==> src/rtl/key_cnt_pkg.sv <==
// key_cnt_pkg: shared BCD digit type, timer-width and packed-channel helpers, pure BCD step arithmetic.
package key_cnt_pkg;
  typedef logic [3:0] bcd_digit_t;
  localparam bcd_digit_t BCD_MAX = 4'd9;
  function automatic int cnt_width(input int n);
    return n <= 2 ? 1 : $clog2(n);
  endfunction
  function automatic int ch_base(input int k, input int digits);
    return k * digits * 4;
  endfunction
  function automatic logic [15:0] to_bcd(input int v);
    logic [15:0] r;
    int x;
    r = '0;
    x = v;
    for (int i = 0; i < 4; i++) begin
      r[i*4+:4] = 4'(x % 10);
      x = x / 10;
    end
    return r;
  endfunction
  // Digit-serial ripple: carry/borrow propagates only through the low `digits` digits.
  function automatic logic [15:0] bcd_step(input logic [15:0] v, input logic up, input int digits);
    logic [15:0] r;
    logic c;
    bcd_digit_t d;
    r = v;
    c = 1'b1;
    for (int i = 0; i < 4; i++) begin
      d = v[i*4+:4];
      if (i < digits && c) begin
        c = up ? d == BCD_MAX : d == 4'd0;
        r[i*4+:4] = up ? (c ? 4'd0 : d + 4'd1) : (c ? BCD_MAX : d - 4'd1);
      end
    end
    return r;
  endfunction
endpackage

==> src/rtl/key_debounce_ch.sv <==
// key_debounce_ch: 2-FF sync, debounce and press strobe for one key; auto-repeat when KEY_AUTOREPEAT_EN is defined.
module key_debounce_ch
  import key_cnt_pkg::*;
#(
  parameter int DB_CYCLES     = 1_500_000,
  parameter int REPEAT_DELAY  = 50_000_000,
  parameter int REPEAT_PERIOD = 10_000_000
) (
  input  logic clk,
  input  logic rst,
  input  logic key,
  output logic level,
  output logic pulse
);
  localparam int DW = cnt_width(DB_CYCLES);
  logic s0, s1, db_done, press, step;
  logic [DW-1:0] db_cnt;
  assign db_done = db_cnt == DW'(DB_CYCLES - 1);
  assign press = s1 && !level && db_done;
`ifdef KEY_AUTOREPEAT_EN
  localparam int RW = cnt_width(REPEAT_DELAY > REPEAT_PERIOD ? REPEAT_DELAY : REPEAT_PERIOD);
  logic [RW-1:0] rep_cnt;
  logic first, rep;
  assign rep = level && (first ? rep_cnt == RW'(REPEAT_DELAY - 1) : rep_cnt == RW'(REPEAT_PERIOD - 1));
  assign step = press || rep;
  // Timer idles at zero while released, so it starts fresh at every press.
  always_ff @(posedge clk) begin
    if (!rst) begin
      rep_cnt <= '0;
      first <= 1'b1;
    end else begin
      rep_cnt <= (!level || rep) ? '0 : rep_cnt + 1'b1;
      first <= !level ? 1'b1 : rep ? 1'b0 : first;
    end
  end
`else
  assign step = press;
`endif
  always_ff @(posedge clk) begin
    if (!rst) begin
      s0 <= 1'b0;
      s1 <= 1'b0;
      level <= 1'b0;
      pulse <= 1'b0;
      db_cnt <= '0;
    end else begin
      s0 <= key;
      s1 <= s0;
      pulse <= step;
      db_cnt <= (s1 == level || db_done) ? '0 : db_cnt + 1'b1;
      level <= (s1 != level && db_done) ? s1 : level;
    end
  end
endmodule

==> src/rtl/multi_key_bcd_counter.sv <==
// multi_key_bcd_counter: N debounced key channels, each driving an up/down BCD counter with wrap or saturate.
// Optional auto-repeat is enabled by defining KEY_AUTOREPEAT_EN.
module multi_key_bcd_counter
  import key_cnt_pkg::*;
#(
  parameter int NUM_KEYS      = 4,
  parameter int DB_CYCLES     = 1_500_000,
  parameter int DIGITS        = 2,
  parameter int MODULUS       = 100,
  parameter int WRAP          = 1,
  parameter int REPEAT_DELAY  = 50_000_000,
  parameter int REPEAT_PERIOD = 10_000_000
) (
  input  logic                       clk,
  input  logic                       rst,
  input  logic [NUM_KEYS-1:0]        key_in,
  input  logic [NUM_KEYS-1:0]        dir,
  input  logic [NUM_KEYS-1:0]        clr,
  output logic [NUM_KEYS-1:0]        key_level,
  output logic [NUM_KEYS-1:0]        key_pulse,
  output logic [NUM_KEYS-1:0]        wrap_pulse,
  output logic [NUM_KEYS*DIGITS*4-1:0] bcd_out
);
  localparam int W = DIGITS * 4;
  localparam logic [W-1:0] TOP = W'(to_bcd(MODULUS - 1));
  for (genvar k = 0; k < NUM_KEYS; k++) begin : g_ch
    logic [W-1:0] cnt, nxt_up, nxt_dn;
    logic at_limit, wrap_r;
    key_debounce_ch #(
      .DB_CYCLES(DB_CYCLES),
      .REPEAT_DELAY(REPEAT_DELAY),
      .REPEAT_PERIOD(REPEAT_PERIOD)
    ) u_db (
      .clk(clk),
      .rst(rst),
      .key(key_in[k]),
      .level(key_level[k]),
      .pulse(key_pulse[k])
    );
    assign nxt_up = W'(bcd_step(16'(cnt), 1'b1, DIGITS));
    assign nxt_dn = W'(bcd_step(16'(cnt), 1'b0, DIGITS));
    assign at_limit = dir[k] ? cnt == TOP : cnt == '0;
    always_ff @(posedge clk) begin
      if (!rst) begin
        cnt <= '0;
        wrap_r <= 1'b0;
      end else begin
        cnt <= clr[k] ? '0 : !key_pulse[k] ? cnt : !at_limit ? (dir[k] ? nxt_up : nxt_dn) :
               WRAP == 0 ? cnt : dir[k] ? '0 : TOP;
        wrap_r <= !clr[k] && key_pulse[k] && at_limit;
      end
    end
    assign wrap_pulse[k] = wrap_r;
    assign bcd_out[ch_base(k, DIGITS) +: W] = cnt;
  end
endmodule

==> config.mk <==
export PLATFORM = asap7
export DESIGN_NAME = multi_key_bcd_counter
export DESIGN_NICKNAME = d
export VERILOG_FILES = /design/src/rtl/key_cnt_pkg.sv /design/src/rtl/key_debounce_ch.sv /design/src/rtl/multi_key_bcd_counter.sv
export SDC_FILE = /design/constraint.sdc
export NUM_CORES = 1
export LEC_CHECK = 0
export ABC_AREA = 0
export BUFFER_PORTS_ARGS = -buffer_cell BUFx4_ASAP7_75t_R
export CAP_MARGIN = 20
export CORE_UTILIZATION = 45
export CORNER = WC
export CTS_CLUSTER_SIZE = 28
export DETAILED_ROUTE_END_ITERATION = 7
export PLACE_DENSITY = 0.74
export SYNTH_ARGS = -nofsm -noshare
export SYNTH_HDL_FRONTEND = slang
export SYNTH_HIERARCHICAL = 1
export SYNTH_MINIMUM_KEEP_SIZE = 0
export SYNTH_SLANG_ARGS = --single-unit
==> constraint.sdc <==
# times in ps, capacitances in fF
create_clock -name clk -period 500 [get_ports clk]
set_clock_uncertainty 15 [all_clocks]
set_input_delay 125 -clock clk [delete_from_list [all_inputs] [get_ports clk]]
set_output_delay 125 -clock clk [all_outputs]
set_load 0.5 [all_outputs]
==> flow_metrics.env, run 1 <==
export IMPL_finalMaxSlewViolations=0
export IMPL_cts_buffers=17
export IMPL_grt_ovfl_total=0
export IMPL_grt_pass1_wl_mm=3.17
export IMPL_slew_headroom_pct=56.0
export IMPL_criticalPathCategory="reg -> out"
export IMPL_core_area_sq_um=256
export IMPL_setup_tns_ps=0
export IMPL_wl_per_cell_microns=1.77
export IMPL_postRouteAntennaNets=0
export IMPL_ys_ff_latch=136
export IMPL_clock_fmax_mhz=2090
export IMPL_hpwlAfterDp_mm=1.28
export IMPL_cts_root_buf="BUFx4"
export IMPL_start_kind="flop"
export IMPL_place_congestion=0.560
export IMPL_initial_core_util_pct=45.8
export IMPL_viasPerCell=7.48
export IMPL_placed_cell_area_sq_um=120
export IMPL_ys_types=43
export IMPL_drive_above_1_share_pct=34.6
export IMPL_io_buffers=57
export IMPL_leakage_nw=1730
export IMPL_clk_pin_slew_ps=22
export IMPL_grt_util_all_layers_pct=6.96
export IMPL_finalHoldViolCount=0
export IMPL_layout_commonest_cell="DFFHQNx1"
export IMPL_dieArea_sq_um=330
export IMPL_worstMarginPinSlew_ps=141
export IMPL_worstReg2RegStart="g_ch[0].u_db/db_cnt[0]"
export IMPL_grt_max_degree=22
export IMPL_powerDensity_mw_per_mm2=4340
export IMPL_status="completed"
export IMPL_hp_class="in -> reg"
export IMPL_nets=933
export IMPL_holdPathStages=3
export IMPL_cts_buffer_depth=2
export IMPL_worstRegToRegCells=4
export IMPL_grt_pass1_vias=7310
export IMPL_ys_seq_area_share_pct=33.7
export IMPL_finalInstanceArea_sq_um=126
export IMPL_h_tree_depth=4
export IMPL_syn_inst=900
export IMPL_rows=59
export IMPL_setup_viol=0
export IMPL_min_period_over_period_pct=95.9
export IMPL_min_to="g_ch[3].cnt[0]"
export IMPL_syn2layout_area_growth_pct=7.26
export IMPL_rsz0062_at_grt="no"
export IMPL_ys_warn_count=36
export IMPL_critPathArrivalTime_ps=339
export IMPL_worst_setup_path_end_kind="output port"
export IMPL_route_detailed_drc=0
export IMPL_vias=7842
export IMPL_drt_iter0_markers=229
export IMPL_routed_wl_mm=1.86
export IMPL_hold_buffers=0
export IMPL_cp_required_ps=360
export IMPL_worstPathMaxFanout=10
export IMPL_cts_tree="done"
export IMPL_die_x_microns=18.2
export IMPL_reg2reg_slack_ps=63
export IMPL_dr_pass1_iters=4
export IMPL_r2r_end="g_ch[0].u_db/db_cnt[20]"
export IMPL_syn_area_per_cell_sq_um=0.131
export IMPL_layout_common_cells="134 x DFFHQNx1, 89 x INVx1, 65 x AND3x1"
export IMPL_postLayoutCoreUtil_pct=49.2
export IMPL_diodes=0
export IMPL_die_h_microns=18.2
export IMPL_vdd_ir_drop_max_mv=2.17
export IMPL_cap_violations=0
export IMPL_mappedNetlistArea_sq_um=118
export IMPL_clkLatencyLatePin_ps=123
export IMPL_ioPinCount=58
export IMPL_layout_min_cycle_time_ps=479
export IMPL_cts_sinks=136
export IMPL_hold_start="clr[3]"
export IMPL_synth_nets=914
[state kept, by name (all words and copies together), names as in the netlist]
signal / count
g_ch.u_db/s0: 4
g_ch.u_db/s1: 4
g_ch.wrap_r: 4
g_ch.u_db/db_cnt: 84
g_ch.cnt: 32
g_ch.u_db/level: 4
g_ch.u_db/pulse: 4
[critical path: stages (launching register included)]
cell,delay [ps]
DFFHQNx1,130
INVx2,38
BUFx4,49
[synth_stat cells, drive strengths merged]
| cell | n | share of area (%) |
|---|---|---|
| OAI21 | 24 | 2.4 |
| OR3 | 50 | 3.7 |
| DFFHQN | 136 | 34 |
| NOR3 | 9 | 1.7 |
| OA21 | 36 | 3.1 |
| XNOR2 | 15 | 2.0 |
| NAND3 | 8 | 1.1 |
| OR5 | 7 | 0.72 |
| OR4 | 36 | 3.3 |
| NOR2 | 43 | 3.2 |
| AO221 | 2 | 0.25 |
| AND5 | 13 | 1.3 |
| AO21 | 51 | 3.8 |
| AO32 | 4 | 0.40 |
| AOI211 | 4 | 0.60 |
| OA211 | 14 | 1.4 |
| AND3 | 67 | 5.0 |
| BUF | 74 | 6.5 |
| OA222 | 2 | 0.30 |
| AOI21 | 8 | 0.79 |
| INV | 109 | 4.4 |
| AND4 | 79 | 7.1 |
| OR2 | 5 | 0.47 |
| NAND2 | 18 | 1.3 |
| AOI22 | 2 | 0.25 |
| AO22 | 1 | 0.11 |
| AO31 | 24 | 4.8 |
| AND2 | 33 | 2.7 |
| XOR2 | 26 | 3.5 |
[power breakdown]
part           switching (mW)  leakage (nW)  internal (mW)
Sequential           0.000757           344          0.255
Combinational         0.00853          1270        0.00808
Clock                  0.0965           114          0.177
Total                   0.106          1730          0.440
[worst max path at each step]
stage	start	endpoint	slack, ps	cells past startpoint
3_3_place_gp	dir[0]	g_ch[0].cnt[4]	51	6
6_report	g_ch[3].cnt[4]	bcd_out[28]	21	2
4_1_cts	g_ch[3].cnt[0]	bcd_out[24]	2	2
2_1_floorplan	g_ch[0].u_db/db_cnt[0]	g_ch[0].u_db/db_cnt[7]	89	5
3_5_place_dp	dir[1]	g_ch[1].cnt[6]	47	6
5_1_grt	g_ch[0].cnt[4]	bcd_out[4]	0.7	2
[per-stage QoR]
stage | hold WS (ps) | power, mW | setup slack (ps) | std cells
after CTS | 24.7 | 0.551 | 1.58 | 1049
after global routing | 21.5 | 0.560 | 0.723 | 1049
after floorplan | 56.0 | 0.279 | 88.6 | 900
after detailed placement | 58.3 | 0.282 | 47.2 | 1018
final | 28.3 | 0.547 | 20.6 | 1049
after global placement | 56.8 | 0.282 | 50.6 | 1018
[kinds of logic after synthesis]
family          synth area share [%]
flops                           33.7
buf+inv                         11.0
xor+xnor                        5.59
compound gates                  18.1
simple gates                    31.6
[cell type report]
class                   instances  area (sq um)
repair buffers                 74          7.07
fillers                      1254           130
well taps                     118          3.44
clock inverters                 2         0.175
flip-flops and latches        136          39.7
multi-input cells             581          65.0
clock buffers                  29          5.48
inverters                     109          5.21
[repair_timing]
item,4_1_cts,5_1_grt
gates resized for setup,0,2
endpoints found under the setup margin,0,2
hold endpoints to repair,0,0
setup buffers,0,0
[layer usage]
metal	vias up	wire length, microns	share of wire, %	GRT usage, %
M1	3220	-	-	-
M2	4287	781	42	16.4
M3	291	918	49	13.9
M4	44	118	6.4	2.09
M5	0	38	2.0	1.58
M6	0	0	0	0
M7	-	0	0	0
Note: power is estimated with default switching activity, not from simulation.
==> run 2, diff against run 1 <==
--- a/config.mk
+++ b/config.mk
@@ -10,6 +10,7 @@
 export CAP_MARGIN = 20
 export CORE_UTILIZATION = 45
 export CORNER = WC
+export CTS_BUF_LIST = BUFx4_ASAP7_75t_R BUFx8_ASAP7_75t_R
 export CTS_CLUSTER_SIZE = 28
 export DETAILED_ROUTE_END_ITERATION = 7
 export PLACE_DENSITY = 0.74
==> flow_metrics.env, run 2 (synthesis gave the netlist of run 1 again) <==
export IMPL_cp_cell_sequence="INVx2, BUFx4"
export IMPL_syn2layout_area_growth_pct=5.98
export IMPL_criticalPathCategory="reg -> out"
export IMPL_clk_pin_slew_ps=24
export IMPL_reg2reg_slack_ps=64
export IMPL_reg_largest_list="g_ch.u_db/db_cnt: 84 flops, g_ch.cnt: 32 flops"
export IMPL_worstReg2RegStart="g_ch[0].u_db/db_cnt[0]"
export IMPL_grt_pass1_wl_mm=3.15
export IMPL_wl_per_cell_microns=1.75
export IMPL_core_area_sq_um=256
export IMPL_hold_start="clr[3]"
export IMPL_start_kind="flop"
export IMPL_vias=7843
export IMPL_worstPathMaxFanout=10
export IMPL_min_to="g_ch[3].cnt[0]"
export IMPL_largest_reg_flops=84
export IMPL_grt_ovfl_total=0
export IMPL_min_period_over_period_pct=95.4
export IMPL_multi_input_area_sq_um=65.0
export IMPL_leakage_nw=1690
export IMPL_place_congestion=0.560
export IMPL_cts_root_buf="BUFx4"
export IMPL_diodes=0
export IMPL_r2r_end="g_ch[0].u_db/db_cnt[20]"
export IMPL_vdd_ir_drop_max_mv=1.87
export IMPL_routed_wl_mm=1.84
export IMPL_layout_commonest_cell="DFFHQNx1"
export IMPL_status="completed"
export IMPL_route_detailed_drc=0
export IMPL_worstMarginPinSlew_ps=141
export IMPL_setup_viol=0
export IMPL_h_tree_depth=4
export IMPL_layout_common_cells="135 x DFFHQNx1, 89 x INVx1, 65 x AND3x1"
export IMPL_hp_class="in -> reg"
export IMPL_cp_slowest_stage_delay_ps=132
export IMPL_layout_min_cycle_time_ps=477
export IMPL_slowest_stage="DFFHQNx1"
export IMPL_worst_setup_path_end_kind="output port"
export IMPL_drive_above_1_share_pct=34.5
export IMPL_regMostFlops="g_ch.u_db/db_cnt"
export IMPL_fillers=1268
export IMPL_clock_fmax_mhz=2100
export IMPL_dr_pass1_iters=6
export IMPL_die_h_microns=18.2
export IMPL_cap_violations=0
export IMPL_grt_pass1_vias=7269
export IMPL_dp_slack_ps=47.2
export IMPL_hold_buffers=0
export IMPL_holdPathStages=3
export IMPL_slew_headroom_pct=55.8
export IMPL_grt_max_degree=22
export IMPL_seq_area_sq_um=39.7
export IMPL_cts_buffers=17
export IMPL_rsz0062_at_grt="no"
export IMPL_worstRegToRegCells=4
export IMPL_drt_iter0_markers=260
export IMPL_ioPinCount=58
export IMPL_rows=59
export IMPL_nets=933
export IMPL_grt_util_all_layers_pct=6.89
export IMPL_finalHoldViolCount=0
export IMPL_io_buffers=57
export IMPL_cts_sinks=136
export IMPL_setup_slack_ps=22.9
export IMPL_powerDensity_mw_per_mm2=3820
export IMPL_hpwlAfterDp_mm=1.28
export IMPL_cts_tree="done"
export IMPL_clkLatencyLatePin_ps=114
export IMPL_setup_tns_ps=0
export IMPL_dieArea_sq_um=330
export IMPL_postRouteAntennaNets=0
export IMPL_finalMaxSlewViolations=0
export IMPL_die_x_microns=18.2
export IMPL_critPathArrivalTime_ps=337
export IMPL_viasPerCell=7.48
export IMPL_cts_buffer_depth=2
export IMPL_cp_required_ps=360
export IMPL_initial_core_util_pct=45.8
[run 2: cell types whose count changed in the layout (fill, tap and decap cells not counted), sizes merged]
cell and delta:
BUF -7, INV +7
[run 2: worst max path at each step]
stage | to | start | slack [ps] | cells after the start
4_1_cts | bcd_out[24] | g_ch[3].cnt[0] | 9 | 2
6_report | bcd_out[20] | g_ch[2].cnt[4] | 23 | 2
3_5_place_dp | g_ch[1].cnt[6] | dir[1] | 47 | 6
2_1_floorplan | g_ch[0].u_db/db_cnt[7] | g_ch[0].u_db/db_cnt[0] | 89 | 5
5_1_grt | bcd_out[20] | g_ch[2].cnt[4] | 1 | 2
3_3_place_gp | g_ch[0].cnt[4] | dir[0] | 51 | 6
[run 2: final cells by class]
cell class	count	share of cell area, %
Clock buffer	22	2.86
Clock inverter	9	0.492
Inverter	109	4.18
Multi-Input combinational cell	581	52.2
Sequential cell	136	31.9
Tap cell	118	2.76
Timing Repair Buffer	74	5.68
[run 2: per-layer routing]
layer / vias to the layer above / routed length, microns / global-route usage (%)
M1: 3220 / - / -
M2: 4244 / 770 / 16.3
M3: 335 / 901 / 13.7
M4: 44 / 128 / 2.16
M5: 0 / 37 / 1.50
M6: 0 / 0 / 0
M7: - / 0 / 0
[run 2: critical path: cells and delay by family (launching register included)]
family	cells	cell delay, ps
flops	1	132
buf+inv	2	91
[run 2: timing repair]
| action | 4_1_cts | 5_1_grt |
|---|---|---|
| endpoints found under the setup margin | 0 | 1 |
| gates resized for setup | 0 | 1 |
| setup buffers | 0 | 0 |
| hold endpoints to repair | 0 | 0 |
[run 2: metrics by stage]
step	hold WS [ps]	instances	total power [mW]	instance area, sq um	util (%)
2_1_floorplan	56.0	900	0.279	118	-
3_3_place_gp	56.8	1018	0.282	120	47.0
3_5_place_dp	58.3	1018	0.282	120	47.0
4_1_cts	31.9	1049	0.480	125	48.6
5_1_grt	27.9	1049	0.489	125	48.6
6_report	36.6	1049	0.476	125	48.6
[run 2: where the power goes]
group	leakage, nW	total (mW)	switching (mW)	internal [mW]
clock network	74.5	0.202	0.0916	0.111
registers	343	0.256	0.000753	0.255
logic	1270	0.0179	0.00853	0.00808
==> run 3, diff against run 2 <==
--- a/config.mk
+++ b/config.mk
@@ -6,7 +6,7 @@
 export NUM_CORES = 1
 export LEC_CHECK = 0
 export ABC_AREA = 0
-export BUFFER_PORTS_ARGS = -buffer_cell BUFx4_ASAP7_75t_R
+export BUFFER_PORTS_ARGS = -buffer_cell BUFx2_ASAP7_75t_R
 export CAP_MARGIN = 20
 export CORE_UTILIZATION = 45
 export CORNER = WC
@@ -14,6 +14,7 @@
 export CTS_CLUSTER_SIZE = 28
 export DETAILED_ROUTE_END_ITERATION = 7
 export PLACE_DENSITY = 0.74
+export SLEW_MARGIN = 20
 export SYNTH_ARGS = -nofsm -noshare
 export SYNTH_HDL_FRONTEND = slang
 export SYNTH_HIERARCHICAL = 1
==> flow_metrics.env, run 3 (synthesis gave the netlist of run 1 again) <==
export IMPL_finalMaxSlewViolations=0
export IMPL_holdPathStages=2
export IMPL_powerDensity_mw_per_mm2=3920
export IMPL_reg2reg_slack_ps=50
export IMPL_hold_buffers=0
export IMPL_hp_class="in -> reg"
export IMPL_layout_commonest_cell="DFFHQNx1"
export IMPL_grt_pass1_vias=7060
export IMPL_critPathArrivalTime_ps=336
export IMPL_nets=937
export IMPL_total_power_mw=0.484
export IMPL_clkLatencyLatePin_ps=116
export IMPL_drive_above_1_share_pct=34.7
export IMPL_dp_slack_ps=54.5
export IMPL_io_buffers=57
export IMPL_start_kind="flop"
export IMPL_worstMarginPinSlew_ps=144
export IMPL_dr_pass1_iters=4
export IMPL_clk_pin_slew_ps=27
export IMPL_setup_slack_ps=23.6
export IMPL_cts_resized=0
export IMPL_hold_slack_ps=22.6
export IMPL_r2r_end="g_ch[3].u_db/db_cnt[17]"
export IMPL_cts_root_buf="BUFx4"
export IMPL_worst_setup_path_end_kind="output port"
export IMPL_regMostFlops="g_ch.u_db/db_cnt"
export IMPL_status="completed"
export IMPL_rows=59
export IMPL_finalHoldViolCount=0
export IMPL_cts_tree="done"
export IMPL_place_congestion=0.547
export IMPL_routed_wl_mm=1.84
export IMPL_syn2layout_area_growth_pct=5.21
export IMPL_layout_min_cycle_time_ps=476
export IMPL_drt_iter0_markers=210
export IMPL_viasPerCell=7.36
export IMPL_dieArea_sq_um=330
export IMPL_h_tree_depth=4
export IMPL_cts_sinks=136
export IMPL_layout_common_cells="136 x DFFHQNx1, 89 x INVx1, 75 x BUFx2"
export IMPL_vias=7758
export IMPL_grt_pass1_wl_mm=3.11
export IMPL_worstPathMaxFanout=11
export IMPL_grt_ovfl_total=0
export IMPL_grt_max_degree=22
export IMPL_largest_reg_flops=84
export IMPL_core_area_sq_um=256
export IMPL_cts_setup_buffers=0
export IMPL_route_detailed_drc=0
export IMPL_crit_start="g_ch[3].cnt[0]"
export IMPL_vdd_ir_drop_max_mv=1.68
export IMPL_hold_start="key_in[1]"
export IMPL_slew_headroom_pct=54.9
export IMPL_cap_violations=0
export IMPL_rsz0062_at_grt="no"
export IMPL_cp_required_ps=360
export IMPL_worstRegToRegCells=5
export IMPL_setup_tns_ps=0
export IMPL_die_h_microns=18.2
export IMPL_postRouteAntennaNets=0
export IMPL_reg_largest_list="g_ch.u_db/db_cnt: 84 flops, g_ch.cnt: 32 flops"
export IMPL_wl_per_cell_microns=1.74
export IMPL_min_to="g_ch[1].u_db/s0"
export IMPL_worstReg2RegStart="g_ch[3].u_db/db_cnt[0]"
export IMPL_initial_core_util_pct=45.8
export IMPL_diodes=0
export IMPL_ioPinCount=58
export IMPL_leakage_nw=1610
export IMPL_setup_viol=0
export IMPL_cts_buffers=17
export IMPL_clock_fmax_mhz=2100
export IMPL_die_x_microns=18.2
export IMPL_grt_util_all_layers_pct=6.90
export IMPL_hpwlAfterDp_mm=1.30
export IMPL_min_period_over_period_pct=95.3
export IMPL_criticalPathCategory="reg -> out"
export IMPL_cts_buffer_depth=2
## run 3: area by class of cell
class                           count  area [sq um]
Fill cell                        1241           133
Clock buffer                       19          3.18
Timing Repair Buffer               78          5.79
Clock inverter                     13          1.39
Inverter                          109          5.21
Tap cell                          118          3.44
Sequential cell                   136          39.7
Multi-Input combinational cell    581          65.0
## run 3: worst max-delay path, cell delays in order (launching register included)
cell	delay [ps]
DFFHQNx1	137
INVx1	45
BUFx2	40
## run 3: per-stage QoR
step	utilization, %	area [sq um]	std cells
CTS	48.2	124	1054
finish	48.2	124	1054
detailed placement	46.5	119	1022
floorplan	-	118	900
global placement	46.5	119	1022
global route	48.2	124	1054
## run 3: report_power, final
| group | switching, mW | internal, mW | total (mW) |
|---|---|---|---|
| Combinational | 0.00864 | 0.00764 | 0.0175 |
| Sequential | 0.000737 | 0.254 | 0.255 |
| Clock | 0.105 | 0.106 | 0.211 |
| Total | 0.114 | 0.368 | 0.484 |
## run 3: worst max path at each step
stage / end / slack (ps) / depth (start not counted)
floorplan: g_ch[0].u_db/db_cnt[7] / 89 / 5
global placement: g_ch[3].u_db/db_cnt[17] / 59 / 5
detailed placement: g_ch[3].u_db/db_cnt[17] / 55 / 5
CTS: bcd_out[24] / 18 / 2
global route: bcd_out[24] / 1 / 2
finish: bcd_out[24] / 24 / 2
## run 3: metal layers
layer | track usage [%] | up-vias | wire [microns]
M5 | 1.90 | 0 | 38
M7 | 0 | - | 0
M2 | 16.6 | 4202 | 779
M3 | 13.4 | 278 | 903
M1 | - | 3231 | -
M6 | 0 | 0 | 0
M4 | 1.84 | 47 | 115
